File: config.mk
export PLATFORM = asap7
export DESIGN_NAME = uart_tx_arbiter_flat
export DESIGN_NICKNAME = d
export VERILOG_FILES = /design/src/rtl/uart_tx_arbiter_if.sv /design/src/rtl/uart_tx_arbiter.sv /design/src/flat_wrapper.sv
export SDC_FILE = /design/constraint.sdc
export NUM_CORES = 1
export LEC_CHECK = 0
export BUFFER_PORTS_ARGS = -buffer_cell BUFx2_ASAP7_75t_R
export CORE_ASPECT_RATIO = 0.5
export CORE_MARGIN = 2
export CORE_UTILIZATION = 43
export CORNER = TC
export DETAILED_ROUTE_END_ITERATION = 7
export PLACE_DENSITY = 0.78
export SLEW_MARGIN = 20
export SYNTH_ARGS = -nofsm -noshare
export SYNTH_HDL_FRONTEND = slang
export SYNTH_SLANG_ARGS = --single-unit
export TNS_END_PERCENT = 20
File: constraint.sdc
# times in ps, capacitances in fF
create_clock -name clk -period 250 [get_ports clk]
set_input_delay 37.5 -clock clk [delete_from_list [all_inputs] [get_ports clk]]
set_output_delay 37.5 -clock clk [all_outputs]
set_load 5 [all_outputs]
File: src/rtl/uart_tx_arbiter_if.sv
// -----------------------------------------------------------------------------
// uart_tx_arbiter_if
// Bundles the requester side and the transmit-FIFO write side of the
// UART transmit arbiter.
//   req/valid/last  : per-requester packet request, byte strobe, end of packet
//   data            : flattened bytes, requester i at [i*DATA_ +: DATA_]
//   ready/gnt       : per-requester accept strobe and one-hot grant
//   busy/abort      : grant active, one-cycle timeout revocation pulse
//   fifo_we/din     : write port into the transmit FIFO
//   fifo_full       : transmit FIFO cannot take a write
// Modports: slave = arbiter side, master = requesters/FIFO environment.
// -----------------------------------------------------------------------------
interface uart_tx_arbiter_if #(
   parameter int REQ_  = 4,
   parameter int DATA_ = 8
);
   logic [REQ_-1:0]       req;
   logic [REQ_-1:0]       valid;
   logic [REQ_*DATA_-1:0] data;
   logic [REQ_-1:0]       last;
   logic [REQ_-1:0]       ready;
   logic [REQ_-1:0]       gnt;
   logic                  busy;
   logic                  abort;
   logic                  fifo_we;
   logic [DATA_-1:0]      fifo_din;
   logic                  fifo_full;

   modport slave (
      input  req, valid, data, last, fifo_full,
      output ready, gnt, busy, abort, fifo_we, fifo_din
   );

   modport master (
      output req, valid, data, last, fifo_full,
      input  ready, gnt, busy, abort, fifo_we, fifo_din
   );
endinterface

File: src/rtl/uart_tx_arbiter.sv
// -----------------------------------------------------------------------------
// uart_tx_arbiter
// Round-robin arbiter sharing the UART transmit FIFO write port between
// REQ_ requesters. A grant is held for a whole packet (until the beat flagged
// last is written, or until the owner drops req), so packets never interleave.
//
// Ports:
//   clk   : clock
//   rst_  : asynchronous active-low reset
//   bus   : uart_tx_arbiter_if.slave (requester handshake + FIFO write port)
//
// Optional feature: define UART_ARB_TIMEOUT_EN to revoke a grant after
// TIMEOUT_ consecutive XFER cycles with no byte offered while the FIFO has
// room; revocation pulses abort. Without the macro abort is constant 0.
//
// ready and fifo_we/fifo_din are combinational from valid/fifo_full; gnt,
// busy and abort come straight from flops.
// -----------------------------------------------------------------------------
module uart_tx_arbiter #(
   parameter int REQ_     = 4,
   parameter int DATA_    = 8,
   parameter int TIMEOUT_ = 64
) (
   input  logic              clk,
   input  logic              rst_,
   uart_tx_arbiter_if.slave  bus
);
   localparam int PTR_W = (REQ_ > 1) ? $clog2(REQ_) : 1;

   typedef enum logic {IDLE, XFER} state_t;

   if (REQ_ < 2 || TIMEOUT_ < 1) begin : g_bad_param
      $error("uart_tx_arbiter: REQ_ must be >= 2 and TIMEOUT_ >= 1");
   end

   state_t             state, state_nxt;
   logic [PTR_W-1:0]   ptr, ptr_nxt;
   logic [PTR_W-1:0]   g, g_nxt;
   logic [REQ_-1:0]    gnt_q, gnt_nxt;
   logic               busy_q;
   logic               abort_q;
   logic [REQ_-1:0]    ready_c;
   logic               beat;
   logic [DATA_-1:0]   din_g;
   logic               tmo;

   // Index after v, wrapping from REQ_-1 back to 0.
   function automatic logic [PTR_W-1:0] wrap_inc(input logic [PTR_W-1:0] v);
      if (int'(v) == REQ_ - 1) return '0;
      return v + 1'b1;
   endfunction

   // First set request scanning upward from p with wrap-around.
   function automatic logic [PTR_W-1:0] rr_pick(input logic [REQ_-1:0] r,
                                                input logic [PTR_W-1:0] p);
      logic [PTR_W-1:0] idx;
      logic [PTR_W-1:0] sel;
      logic             found;
      idx   = p;
      sel   = p;
      found = 1'b0;
      for (int k = 0; k < REQ_; k++) begin
         if (!found && r[idx]) begin
            sel   = idx;
            found = 1'b1;
         end
         idx = wrap_inc(idx);
      end
      return sel;
   endfunction

   // ---- combinational write path from the granted requester ----
   always_comb begin
      ready_c = '0;
      beat    = 1'b0;
      din_g   = bus.data[int'(g)*DATA_ +: DATA_];
      if (state == XFER) begin
         ready_c[g] = !bus.fifo_full;
         beat       = bus.valid[g] && !bus.fifo_full;
      end
   end

   assign bus.ready    = ready_c;
   assign bus.fifo_we  = beat;
   assign bus.fifo_din = din_g;
   assign bus.gnt      = gnt_q;
   assign bus.busy     = busy_q;
   assign bus.abort    = abort_q;

`ifdef UART_ARB_TIMEOUT_EN
   localparam int TCNT_W = $clog2(TIMEOUT_ + 1);
   logic [TCNT_W-1:0] tcnt, tcnt_nxt;

   // Counts consecutive starved cycles; any beat, a full FIFO, or being out
   // of XFER resets it. Hitting the limit revokes instead of storing TIMEOUT_.
   always_comb begin
      tcnt_nxt = '0;
      tmo      = 1'b0;
      if (state == XFER && !beat && !bus.fifo_full) begin
         if (int'(tcnt) == TIMEOUT_ - 1) tmo = 1'b1;
         else                            tcnt_nxt = tcnt + 1'b1;
      end
   end

   always_ff @(posedge clk or negedge rst_) begin
      if (!rst_) tcnt <= '0;
      else       tcnt <= tcnt_nxt;
   end
`else
   assign tmo = 1'b0;
`endif

   // ---- next-state / arbitration ----
   always_comb begin
      state_nxt = state;
      ptr_nxt   = ptr;
      g_nxt     = g;
      gnt_nxt   = '0;
      case (state)
         IDLE: begin
            if (|bus.req) begin
               g_nxt     = rr_pick(bus.req, ptr);
               state_nxt = XFER;
            end
         end
         XFER: begin
            // A beat offered in the same cycle as a dropped req is still written.
            if ((beat && bus.last[g]) || !bus.req[g] || tmo) begin
               state_nxt = IDLE;
               ptr_nxt   = wrap_inc(g);
            end
         end
      endcase
      if (state_nxt == XFER) gnt_nxt[g_nxt] = 1'b1;
   end

   // ---- state and registered outputs ----
   always_ff @(posedge clk or negedge rst_) begin
      if (!rst_) begin
         state   <= IDLE;
         ptr     <= '0;
         g       <= '0;
         gnt_q   <= '0;
         busy_q  <= 1'b0;
         abort_q <= 1'b0;
      end else begin
         state   <= state_nxt;
         ptr     <= ptr_nxt;
         g       <= g_nxt;
         gnt_q   <= gnt_nxt;
         busy_q  <= (state_nxt == XFER);
         abort_q <= tmo;
      end
   end
endmodule
File: src/flat_wrapper.sv
// flat-port wrapper written by rule: the top's interface ports become plain ports
module uart_tx_arbiter_flat 
#(
   parameter int REQ_     = 4,
   parameter int DATA_    = 8,
   parameter int TIMEOUT_ = 64
)
  (clk, rst_, bus_req, bus_valid, bus_data, bus_last, bus_fifo_full, bus_ready, bus_gnt, bus_busy, bus_abort, bus_fifo_we, bus_fifo_din);
  uart_tx_arbiter_if #(.REQ_(REQ_), .DATA_(DATA_)) bus_i ();
  input  logic clk;
  input  logic rst_;
  input wire logic [$bits(bus_i.req)-1:0] bus_req;
  input wire logic [$bits(bus_i.valid)-1:0] bus_valid;
  input wire logic [$bits(bus_i.data)-1:0] bus_data;
  input wire logic [$bits(bus_i.last)-1:0] bus_last;
  input wire logic [$bits(bus_i.fifo_full)-1:0] bus_fifo_full;
  output wire logic [$bits(bus_i.ready)-1:0] bus_ready;
  output wire logic [$bits(bus_i.gnt)-1:0] bus_gnt;
  output wire logic [$bits(bus_i.busy)-1:0] bus_busy;
  output wire logic [$bits(bus_i.abort)-1:0] bus_abort;
  output wire logic [$bits(bus_i.fifo_we)-1:0] bus_fifo_we;
  output wire logic [$bits(bus_i.fifo_din)-1:0] bus_fifo_din;
  assign bus_i.req = bus_req;
  assign bus_i.valid = bus_valid;
  assign bus_i.data = bus_data;
  assign bus_i.last = bus_last;
  assign bus_i.fifo_full = bus_fifo_full;
  assign bus_ready = bus_i.ready;
  assign bus_gnt = bus_i.gnt;
  assign bus_busy = bus_i.busy;
  assign bus_abort = bus_i.abort;
  assign bus_fifo_we = bus_i.fifo_we;
  assign bus_fifo_din = bus_i.fifo_din;
  uart_tx_arbiter #(.REQ_(REQ_), .DATA_(DATA_), .TIMEOUT_(TIMEOUT_)) u_core (.clk(clk), .rst_(rst_), .bus(bus_i));
endmodule
Word-level counts from Yosys, hierarchy flattened
Cells that the tools add are included.
{"block": "classes", "add_sub_neg": 4, "magnitude_cmp": 8, "eq_ne": 4, "shift": 1, "n_mux": 64, "bitwise": 2, "n_reduce_logical": 15}
{"operator": "two-way mux 2 bit", "count": 19}
{"operator": "two-way mux 1 bit", "count": 33}
{"operator": "variable part select 32 x 6 -> 8 bit", "count": 1}
{"operator": "< comparator 2 x 3 -> 1 bit, second input constant", "count": 6}
{"operator": "binary-select mux 1 bit (select 2 bit)", "count": 7}
{"operator": "adder 2 x 1 -> 2 bit, second input constant", "count": 4}
{"operator": "== test 2 x 1 -> 1 bit, second input constant", "count": 4}
{"operator": "two-way mux 4 bit", "count": 2}
{"operator": "logical AND 1 bit", "count": 7}
{"operator": "zero test 1 bit", "count": 5}
{"operator": "bitwise AND 4 bit", "count": 1}
{"operator": "demux 1 bit (select 2 bit)", "count": 2}
{"operator": ">= comparator 2 x 1 -> 1 bit, second input constant", "count": 2}
{"operator": "OR reduction 4 bit", "count": 1}
{"operator": "one-hot mux 1 bit (2 select lines)", "count": 1}
{"operator": "AND reduction 2 bit", "count": 1}
{"operator": "logical OR 1 bit", "count": 1}
{"operator": "NOT 1 bit", "count": 1}
{"block": "totals", "ff_bits": 9, "in_bits": 47, "elab_cells": 102}

Longest topological paths before layout
Gate-level depths: netlist (run 1).
{"block": "depth", "ltp_word": 32, "mapped_depth": 7, "depth_no_buf": 6}

Worst setup path before layout (run 1)
OpenSTA, ideal clock, no wires.
{"block": "synth_timing", "path_kind": "register -> output", "startpoint": "reg u_core.g[1]", "endpoint": "out bus_fifo_din[6]", "arrival_ps": 223.6, "t_required_ps": 212.5, "path_slack_ps": -11.1, "path_stages_with_launch": 7, "path_buffers": 2, "path_cell_list": "DFFASRHQNx1 > BUFx3 > BUFx2 > AND2x2 > AO21x1 > OR2x2 > OA21x2"}
{"block": "synth_via", "elab_chain_len": 1}
{"item": "from (decl)", "line": "uart_tx_arbiter.sv:38", "rtl": "logic [PTR_W-1:0] g, g_nxt;"}
{"item": "from (signal assigned)", "line": "uart_tx_arbiter.sv:149", "rtl": "g <= g_nxt;"}
{"item": "variable part select 32 x 6 -> 8 bit", "line": "uart_tx_arbiter.sv:76", "rtl": "din_g = bus.data[int'(g)*DATA_ +: DATA_];"}
{"item": "to (decl)", "line": "flat_wrapper.sv:22", "rtl": "output wire logic [$bits(bus_i.fifo_din)-1:0] bus_fifo_din;"}
Every way passes these cells.

Final worst setup path (run 1)
{"block": "layout_timing", "startpoint": "reg u_core.g[1]", "endpoint": "out bus_fifo_din[1]"}
Same word-level chain as after synthesis.

==> results of run 1 <==
==> metal layers <==
layer | share of wire, % | vias up | wire [um] | GRT usage, %
M2 | 36 | 846 | 183 | 11.7
M3 | 41 | 127 | 212 | 10.6
M6 | 0 | 0 | 0 | 0
M5 | 13 | 0 | 65 | 3.95
M7 | 0 | - | 0 | 0
M4 | 10 | 46 | 52 | 1.87
M1 | - | 665 | - | -
==> worst paths after layout <==
check,slack [ps],depth (start not counted),to,startpoint
setup reg to reg,-35,8,u_core.bus.gnt[3],u_core.g[1]
hold / removal,7,2,u_core.ptr[1],rst_
max in group asynchronous,225,2,u_core.bus.gnt[1],rst_
hold reg to reg,105,4,u_core.g[0],u_core.ptr[0]
setup / recovery,-45,6,bus_fifo_din[1],u_core.g[1]
min in group clk,62,5,u_core.g[0],bus_req[3]
==> synth_stat cells (2+ instances only) <==
library cell,count
BUFx6f,3
AND2x2,23
NAND2x1,4
BUFx2,9
AOI211x1,2
AOI22x1,2
INVx1,11
OA21x2,14
AO21x1,21
NOR3x1,2
OR3x1,4
AO211x2,2
OR2x2,9
OAI21x1,3
AOI21x1,2
OR4x1,2
OA211x2,4
NOR2x1,5
DFFASRHQNx1,9
AND3x1,6
==> power groups by stage <==
stage | Sequential [mW] | Clock [mW] | Combinational (mW)
2_1_floorplan | 0.0819 | 0 | 0.450
3_3_place_gp | 0.0834 | 0 | 0.549
3_5_place_dp | 0.0837 | 0 | 0.556
4_1_cts | 0.0836 | 0.0312 | 0.644
5_1_grt | 0.0852 | 0.0333 | 0.670
6_report | 0.0839 | 0.0315 | 0.647
==> per-stage QoR <==
stage	setup WS [ps]	util, %
after floorplan	-5.32	-
final	-44.7	69.7
after detailed placement	-13.4	64.3
after global routing	-51.4	69.7
after CTS	-41.7	69.6
after global placement	-10.1	64.3
==> sequential cells by signal, indices dropped and copies added, names as in the netlist <==
register / count
u_core.bus.gnt: 4
u_core.g: 2
u_core.ptr: 2
u_core.state: 1
==> placed cells by master, fill, tap and decap left out, types with 3 or more instances in the layout <==
master	count
AND2x2	22
AND3x1	6
AO21x1	20
BUFx2	58
BUFx3	13
BUFx6f	15
DFFASRHQNx1	9
INVx1	10
NAND2x1	4
NOR2x1	5
OA211x2	4
OA21x2	14
OAI21x1	3
OR2x2	9
OR3x1	4
TIEHIx1	9
==> repair_timing <==
item / 4_1_cts / 5_1_grt
hold buffers: 1 / 0
setup buffers: 4 / 0
gates cloned: 2 / 0
endpoints found under the setup margin: 17 / 20
pin swaps: 2 / 6
hold endpoints to repair: 9 / 0
resized for setup: 39 / 3
==> layout make-up <==
cell class,instances,area (um2)
flip-flops and latches,9,3.41
tie cells,10,0.437
repair buffers,84,7.49
clock buffers,4,0.292
multi-input cells,112,11.6
well taps,30,0.875
inverters,14,0.744
fillers,200,10.8
==> cell families after synthesis <==
family                 Yosys count  share of synthesized area [%]
flip-flops                       9                           20.2
AO/OA/AOI/OAI                   55                           37.2
AND/OR/NAND/NOR                 56                           30.1
other                            2                          0.517
XOR/XNOR                         1                          0.948
buffers and inverters           27                           11.1
==> impl_metrics.toml, run 1 <==
[cells_and_area]
nets = 281
fin_area_um2 = 24.9
fin_cells = 263
drive_gt1_share_pct = 63.9
diodes = 0
area_delta_synth_final_pct = 47.0

[synthesis]
netlist_instances = 150
synth_warnings = 1
ys_types = 33
yosys_most_used_dff = "DFFASRHQNx1"
synth-seq-cells = 9
yosys.area.top_type = "DFFASRHQNx1"
ys_seq_area_share_pct = 20.2
synth.top_cell.area_share_pct = 20.2
syn-cell-area_um2 = 16.9
postSynthAreaPerCell_um2 = 0.113
async_reset_ff_share_pct = 100
synthTopCellsByArea = "DFFASRHQNx1 20%, AND2x2 12%, AO21x1 11%, OA21x2 8.4%, OR2x2 4.7%"

[global_routing]
grt_pass1_wl_um = 798
grtUsageTotal_pct = 5.71
grt_max_degree = 20
grt_pass1_vias = 1556
gr-total-overflow = 0

[die]
initial_core_util_pct = 47.4
core-area_um2 = 35.6
fp-row-count = 15
ios = 66
die_w_um = 12.9
dieHeight_um = 8.44
die-area_um2 = 109

[critical_path]
path_cells = "BUFx6f, AND2x2, AO21x1, OR2x2, OA21x2, BUFx6f"
path_buf_inv = 2
criticalPathCategory = "reg2out"
cpMaxStageDelayCell = "DFFASRHQNx1"
start_kind = "flip-flop"
cp_max_fo = 19
cp_common_cell = "BUFx6f"
cp.arrival_ps = 257
worstSetupEndpointType = "primary output"
cpPeakStageDelay_ps = 74
cpLargestDelayFamily = "flip-flops"
worst_ep_required_time_ps = 213

[timing]
fin_crit_ps = 295
maxSlewHeadroom_pct = 80.0
maxSlewViolCount = 0
whs_ps = 7.36
fin_ws_ps = -44.7
fin_crit_sh_pct = 118
hold_viol = 0
skew_ps = 3.58
tightest_slew_ps = 64.1
max_freq_ghz = 3.39
setup-tns-final_ps = -613
rsz0062_at_grt = "yes"
finalSetupViolCount = 18

[power_and_ir_drop]
power_uw = 762
power.switching_uw = 338
power_density_nw_per_um2 = 30700
p_sw_share_pct = 44.4
clockPowerShare_pct = 4.1
power.internal_uw = 424
p_leak_nw = 20.9
power_frac_seq_pct = 11.0
vdd_drop_max_mv = 7.96
combinationalPowerShare_pct = 84.9

[clocking]
cts_tree = "built"
cts.sinks = 9
htreeDepth = 1
clock_path_buffers = 2
insertion_delay_ps = 40
root_buffer = "BUFx2"
cts-buffers-inserted = 3
clk_pin_slew_ps = 20

[route]
post_drt_wl_per_cell_um = 1.95
first_iter_violations = 48
vias = 1684
ant_nets = 0
vias_per_cell = 6.40
wl_um = 514
dr.pass1.iters = 3
drc = 0

[placed_design]
globalplace.congestion = 0.560
dp_cells = 252
dp_hpwl_um = 420
portBuffers = 64
placed_area_um2 = 22.9

[job]
drv_cap = 0

[run_status]
status = "complete, but fails checks"
failed_checks = "setup timing"

[hold_path]
hold_class = "in2async"
Power figures use the tool's default switching activity.
==> run 2, diff against run 1 <==
--- a/config.mk
+++ b/config.mk
@@ -5,6 +5,7 @@
 export SDC_FILE = /design/constraint.sdc
 export NUM_CORES = 1
 export LEC_CHECK = 0
+export ABC_AREA = 1
 export BUFFER_PORTS_ARGS = -buffer_cell BUFx2_ASAP7_75t_R
 export CORE_ASPECT_RATIO = 0.5
 export CORE_MARGIN = 2
==> run 2 against run 1 <==
The flow still finishes with violations (setup timing). Largest power group unchanged. Critical endpoint is now u_core.bus.gnt[2]. Non-clock buffer count rose by 16. Setup slack got worse by 11 ps. Critical path depth rose by 6. Die area fell by 1.3%. Clock skew fell by 0.93 ps. Sequential cell count did not move. Register-to-register slack got worse by 21 ps. Routed wire length rose by 0.97%. Largest cell class unchanged. Design area rose by 4.7%.
==> impl_metrics.toml, run 2 <==
[synthesis]
syn-cell-area_um2 = 16.5
yosys_most_used_dff = "DFFASRHQNx1"
netlist_top_cells_count = "15 x NOR2x1, 14 x INVx1, 13 x OAI21x1"
synth_warnings = 1
yosysMostFrequentCell = "NOR2x1"
synthTopCellsByArea = "DFFASRHQNx1 21%, AO22x1 9.5%, OAI21x1 9.2%, NOR2x1 7.9%, AO221x1 7.0%"
ys_seq_area_share_pct = 20.6
yosys.area.top_type = "DFFASRHQNx1"
async_reset_ff_share_pct = 100
ys_types = 26
synth-seq-cells = 9
postSynthAreaPerCell_um2 = 0.124
synth.top_cell.area_share_pct = 20.6
netlist_instances = 133

[placed_design]
dp_cells = 256
dp_hpwl_um = 445
placed_area_um2 = 24.1
globalplace.congestion = 0.536
dp_worst_setup_slack_ps = -62.7
portBuffers = 64

[critical_path]
r2r_cells = 12
r2r-start = "u_core.ptr[0]"
cp_common_cell = "NOR2x2"
cp-startpoint = "u_core.ptr[0]"
cp.arrival_ps = 327
path_buf_inv = 3
start_kind = "flip-flop"
worst_ep_required_time_ps = 271
cpLargestDelayFamily = "simple AND/OR/NAND/NOR gates"
cp_max_fo = 5
criticalPathCategory = "reg2reg"
cpMaxStageDelayCell = "DFFASRHQNx1"
worstSetupEndpointType = "flip-flop"
path_cells = "BUFx6f, INVx5, NOR2x2, NOR2x2, NAND2x2, NAND2x2, NOR2x2, AND2x2, AOI21x1, OAI21x1, BUFx3, AOI21x1"
cpPeakStageDelay_ps = 72
path_depth = 12

[timing]
fin_crit_ps = 305
maxSlewHeadroom_pct = 82.1
rsz0062_at_grt = "yes"
tightest_slew_ps = 57.4
fin_ws_ps = -55.4
max_freq_ghz = 3.27
finalSetupViolCount = 20
fin_crit_sh_pct = 122
setup-tns-final_ps = -815
hold_viol = 0
skew_ps = 2.64
maxSlewViolCount = 0

[cells_and_area]
layout_commonest_cell = "BUFx2"
largest_reg_flops = 4
diodes = 0
fin_cells = 268
layout.cells.most_common_list = "59 x BUFx2, 38 x BUFx3, 14 x INVx1"
drive_gt1_share_pct = 55.5
nets = 286
area_delta_synth_final_pct = 57.3
final_util_pct = 73.9
fin_area_um2 = 26.0

[power_and_ir_drop]
vdd_drop_max_mv = 8.26
power_density_nw_per_um2 = 33400
p_leak_nw = 20.8

[clocking]
cts-buffers-inserted = 3
cts_tree = "built"
root_buffer = "BUFx2"
cts.sinks = 9
insertion_delay_ps = 40
clock_path_buffers = 2
clk_pin_slew_ps = 20
htreeDepth = 1

[die]
dieHeight_um = 8.39
ios = 66
fp-row-count = 15
core-area_um2 = 35.2
initial_core_util_pct = 47.0
die-area_um2 = 107
die_w_um = 12.8

[route]
first_iter_violations = 32
vias = 1671
vias_per_cell = 6.24
drc = 0
post_drt_wl_per_cell_um = 1.94
wl_um = 519
dr.pass1.iters = 3
ant_nets = 0

[job]
drv_cap = 0

[global_routing]
grt_pass1_wl_um = 797
grt_max_degree = 10
gr-usage-m2_pct = 14.1
grtUsageTotal_pct = 5.75
grt.busiest_layer = "M2"
gr-total-overflow = 0
use_m3_pct = 10.2
grt_util_m4_pct = 1.24
grt_pass1_vias = 1548

[hold_path]
hold_class = "in2async"

[run_status]
status = "complete, but fails checks"
failed_checks = "setup timing"
## run 2: cell types whose count changed after synthesis, sizes merged, moves of 3 or more
| cell | change |
|---|---|
| OR3 | -4 |
| AND2 | -13 |
| AO221 | +8 |
| AOI21 | +6 |
| OAI21 | +10 |
| OA21 | -14 |
| AND3 | -3 |
| AO22 | +12 |
| NOR2 | +13 |
| NAND2 | +12 |
| OR2 | -9 |
| OA211 | -4 |
| AO21 | -18 |
| BUF | -6 |
## run 2: timing repair
item / 4_1_cts / 5_1_grt
pin swaps: 14 / 6
setup buffers: 5 / 1
gates resized for setup: 19 / 7
setup endpoints to repair: 21 / 22
gates cloned: 1 / 0
hold buffers: 1 / 0
hold endpoints to repair: 9 / 0
## run 2: area by class of cell
class                           count  area [um2]
Fill cell                         175        9.19
Clock buffer                        4       0.423
Multi-Input combinational cell     99        11.9
Timing Repair Buffer              100        8.25
Inverter                           16       0.773
Tie cell                           10       0.437
Sequential cell                     9        3.41
Tap cell                           30       0.875
## run 2: cell families after synthesis
kind of cell	after synthesis	synth area share (%)
other	2	0.529
DFF	9	20.6
AOI/OAI and AO/OA	46	34.7
buffers and inverters	23	9.78
and+or+nand+nor	51	32.2
xor gates and xnor gates	2	2.11
## run 2: layer usage
metal	share of wire, %	wire length [um]	up-vias
M7	0	0	-
M6	0	0	0
M5	7.1	37	0
M4	11	56	26
M3	40	206	129
M2	42	219	862
M1	-	-	654
## run 2: final timing paths
kind | end | slack, ps
hold reg to reg | u_core.state | 81
setup / recovery | u_core.bus.gnt[2] | -55
max in group asynchronous | u_core.bus.gnt[1] | 226
min in group clk | u_core.state | 57
hold / removal | u_core.ptr[0] | 8
setup reg to reg | u_core.bus.gnt[2] | -55
## run 2: power breakdown
part | total, mW | switching [mW] | leakage [nW] | internal, mW
clock | 0.0454 | 0.0165 | 0.512 | 0.0289
sequential | 0.0808 | 0.0156 | 1.48 | 0.0652
combinational | 0.743 | 0.421 | 18.8 | 0.322
total | 0.870 | 0.453 | 20.8 | 0.417
## run 2: per-stage QoR
stage / total power, mW / hold WS [ps]
2_1_floorplan: 0.599 / 16.3
3_3_place_gp: 0.747 / 39.1
3_5_place_dp: 0.756 / 39.7
4_1_cts: 0.852 / 7.80
5_1_grt: 0.902 / 8.07
6_report: 0.870 / 8.15
==> run 3, diff against run 2 <==
--- a/config.mk
+++ b/config.mk
@@ -9,10 +9,11 @@
 export BUFFER_PORTS_ARGS = -buffer_cell BUFx2_ASAP7_75t_R
 export CORE_ASPECT_RATIO = 0.5
 export CORE_MARGIN = 2
-export CORE_UTILIZATION = 43
+export CORE_UTILIZATION = 44
 export CORNER = TC
+export CTS_BUF_LIST = BUFx4_ASAP7_75t_R BUFx8_ASAP7_75t_R
 export DETAILED_ROUTE_END_ITERATION = 7
-export PLACE_DENSITY = 0.78
+export PLACE_DENSITY = 0.8
 export SLEW_MARGIN = 20
 export SYNTH_ARGS = -nofsm -noshare
 export SYNTH_HDL_FRONTEND = slang
==> run 3 against run 2 <==
The run still ends with setup timing unresolved. Combinational power up 6.7%. Via count grew 1.4%. Final cell count is 1.9% higher. Hold slack worse by 4.5 ps. Non-clock buffer count grew 5. Die area decreased by 1.4%. Fmax rose by 0.22%. Total power grew 5.2%. Core utilization increased by 4.2 points. Setup slack improved by 0.66 ps. Global-route usage is 0.45 points higher. Largest cell class unchanged.
==> impl_metrics.toml, run 3 (synthesis gave the netlist of run 2 again) <==
[run_status]
status = "complete, but fails checks"
failed_checks = "setup timing"

[power_and_ir_drop]
vdd_drop_max_mv = 8.15
clockPowerShare_pct = 4.7
p_sw_share_pct = 50.6
power.switching_uw = 463
power_density_nw_per_um2 = 33700
power.internal_uw = 452
p_leak_nw = 23.0
power_frac_seq_pct = 8.6
combinationalPowerShare_pct = 86.7

[route]
dr_wl_m3_um = 216
m4_wirelength_um = 57
dr.pass1.iters = 4
drc = 0
vias = 1695
first_iter_violations = 57
wl_um = 541
m2Wirelength_um = 232
vias_per_cell = 6.21
ant_nets = 0
post_drt_wl_per_cell_um = 1.98

[timing]
whs_ps = 3.65
finalSetupViolCount = 21
skew_ps = 1.48
tightest_slew_ps = 57.4
maxSlewViolCount = 0
fin_crit_ps = 305
fin_crit_sh_pct = 122
rsz0062_at_grt = "yes"
setup-tns-final_ps = -837
hold_viol = 0
maxSlewHeadroom_pct = 82.1
max_freq_ghz = 3.28
fin_ws_ps = -54.8

[die]
initial_core_util_pct = 47.6
fp-row-count = 15
dieHeight_um = 8.34
core-area_um2 = 34.8
die_w_um = 12.7
ios = 66
die-area_um2 = 106

[placed_design]
globalplace.congestion = 0.541
placed_area_um2 = 24.1
dp_hpwl_um = 440
dp_worst_setup_slack_ps = -60.2
dp_cells = 257
portBuffers = 64

[critical_path]
cp.arrival_ps = 335
criticalPathCategory = "reg2reg"
cp_max_fo = 5
worstSetupEndpointType = "flip-flop"
start_kind = "flip-flop"
r2r_cells = 12
worst_ep_required_time_ps = 280

[global_routing]
gr-total-overflow = 0
grt_pass1_vias = 1672
use_m3_pct = 11.4
grt_pass1_wl_um = 853
grt_max_degree = 10
gr-usage-m2_pct = 14.5
grt_util_m4_pct = 2.03
grtUsageTotal_pct = 6.20
grt.busiest_layer = "M2"

[cells_and_area]
fin_area_um2 = 27.2
layout_commonest_cell = "BUFx2"
fill_cells = 133
drive_gt1_share_pct = 57.2
diodes = 0
nets = 291
layout.cells.most_common_list = "53 x BUFx2, 39 x BUFx3, 13 x INVx1, 13 x OAI21x1, 12 x BUFx6f"
largest_reg_flops = 4
area_delta_synth_final_pct = 64.1
fin_cells = 273

[clocking]
clk_pin_slew_ps = 14
htreeDepth = 1
cts.sinks = 9
root_buffer = "BUFx4"
insertion_delay_ps = 47
cts-buffers-inserted = 3
cts_tree = "built"
clock_path_buffers = 2

[hold_path]
hold_class = "in2async"

[job]
drv_cap = 0
run 3: cell types whose count changed in the layout (fill, tap and decap cells not counted), sizes merged:
| cell | before | now |
|---|---|---|
| BUF | 104 | 109 |
run 3: critical path: stages, from the launching register on:
cell and delay (ps):
DFFASRHQNx1 69, BUFx6f 30, INVx5 12, NOR2x2 11, NOR2x1 17, NAND2x1 16
NAND2x2 22, NOR2x2 16, AND2x2 25, AOI21x1 13, OAI21x1 20, BUFx3 24
AOI21x1 11
run 3: power by group through the flow:
stage	combinational (mW)	sequential (mW)	clock [mW]
after global placement	0.664	0.0838	0
after global routing	0.823	0.0799	0.0447
final	0.793	0.0788	0.0430
after detailed placement	0.673	0.0841	0
after floorplan	0.517	0.0818	0
after CTS	0.781	0.0787	0.0432
run 3: path summary, 6_finish.rpt:
kind / startpoint / to / slack, ps
min: rst_ / u_core.ptr[1] / 4
min reg2reg: u_core.state / u_core.state / 81
max reg2reg: u_core.ptr[0] / u_core.bus.gnt[3] / -55
max: u_core.ptr[0] / u_core.bus.gnt[3] / -55
max in group asynchronous: rst_ / u_core.bus.gnt[0] / 235
min in group clk: bus_last[2] / u_core.state / 52
run 3: area by class of cell:
class	count	area, um2	area share (%)
clock buffers	4	0.408	1.50
inverters	16	0.787	2.90
multi-input cells	99	12.1	44.6
flip-flops and latches	9	3.41	12.6
well taps	30	0.875	3.22
tie cells	10	0.437	1.61
repair buffers	105	9.14	33.7
run 3: timing repair:
action | CTS | global route
endpoints found under the hold margin | 9 | 0
setup buffers | 8 | 1
endpoints found under the setup margin | 21 | 21
gates resized for setup | 47 | 2
pin swaps | 15 | 6
hold buffers | 1 | 0
gates cloned | 2 | 0
run 3: metrics by stage:
stage          power (mW)  util [%]
2_1_floorplan       0.599         -
3_3_place_gp        0.748      69.4
3_5_place_dp        0.758      69.4
4_1_cts             0.903      77.7
5_1_grt             0.948      78.1
6_report            0.915      78.1
run 3: routing by layer:
layer | vias up | part of all wire [%]
M4 | 25 | 11
M6 | 0 | 0
M1 | 663 | -
M7 | - | 0
M2 | 878 | 43
M3 | 129 | 40
M5 | 0 | 6.5
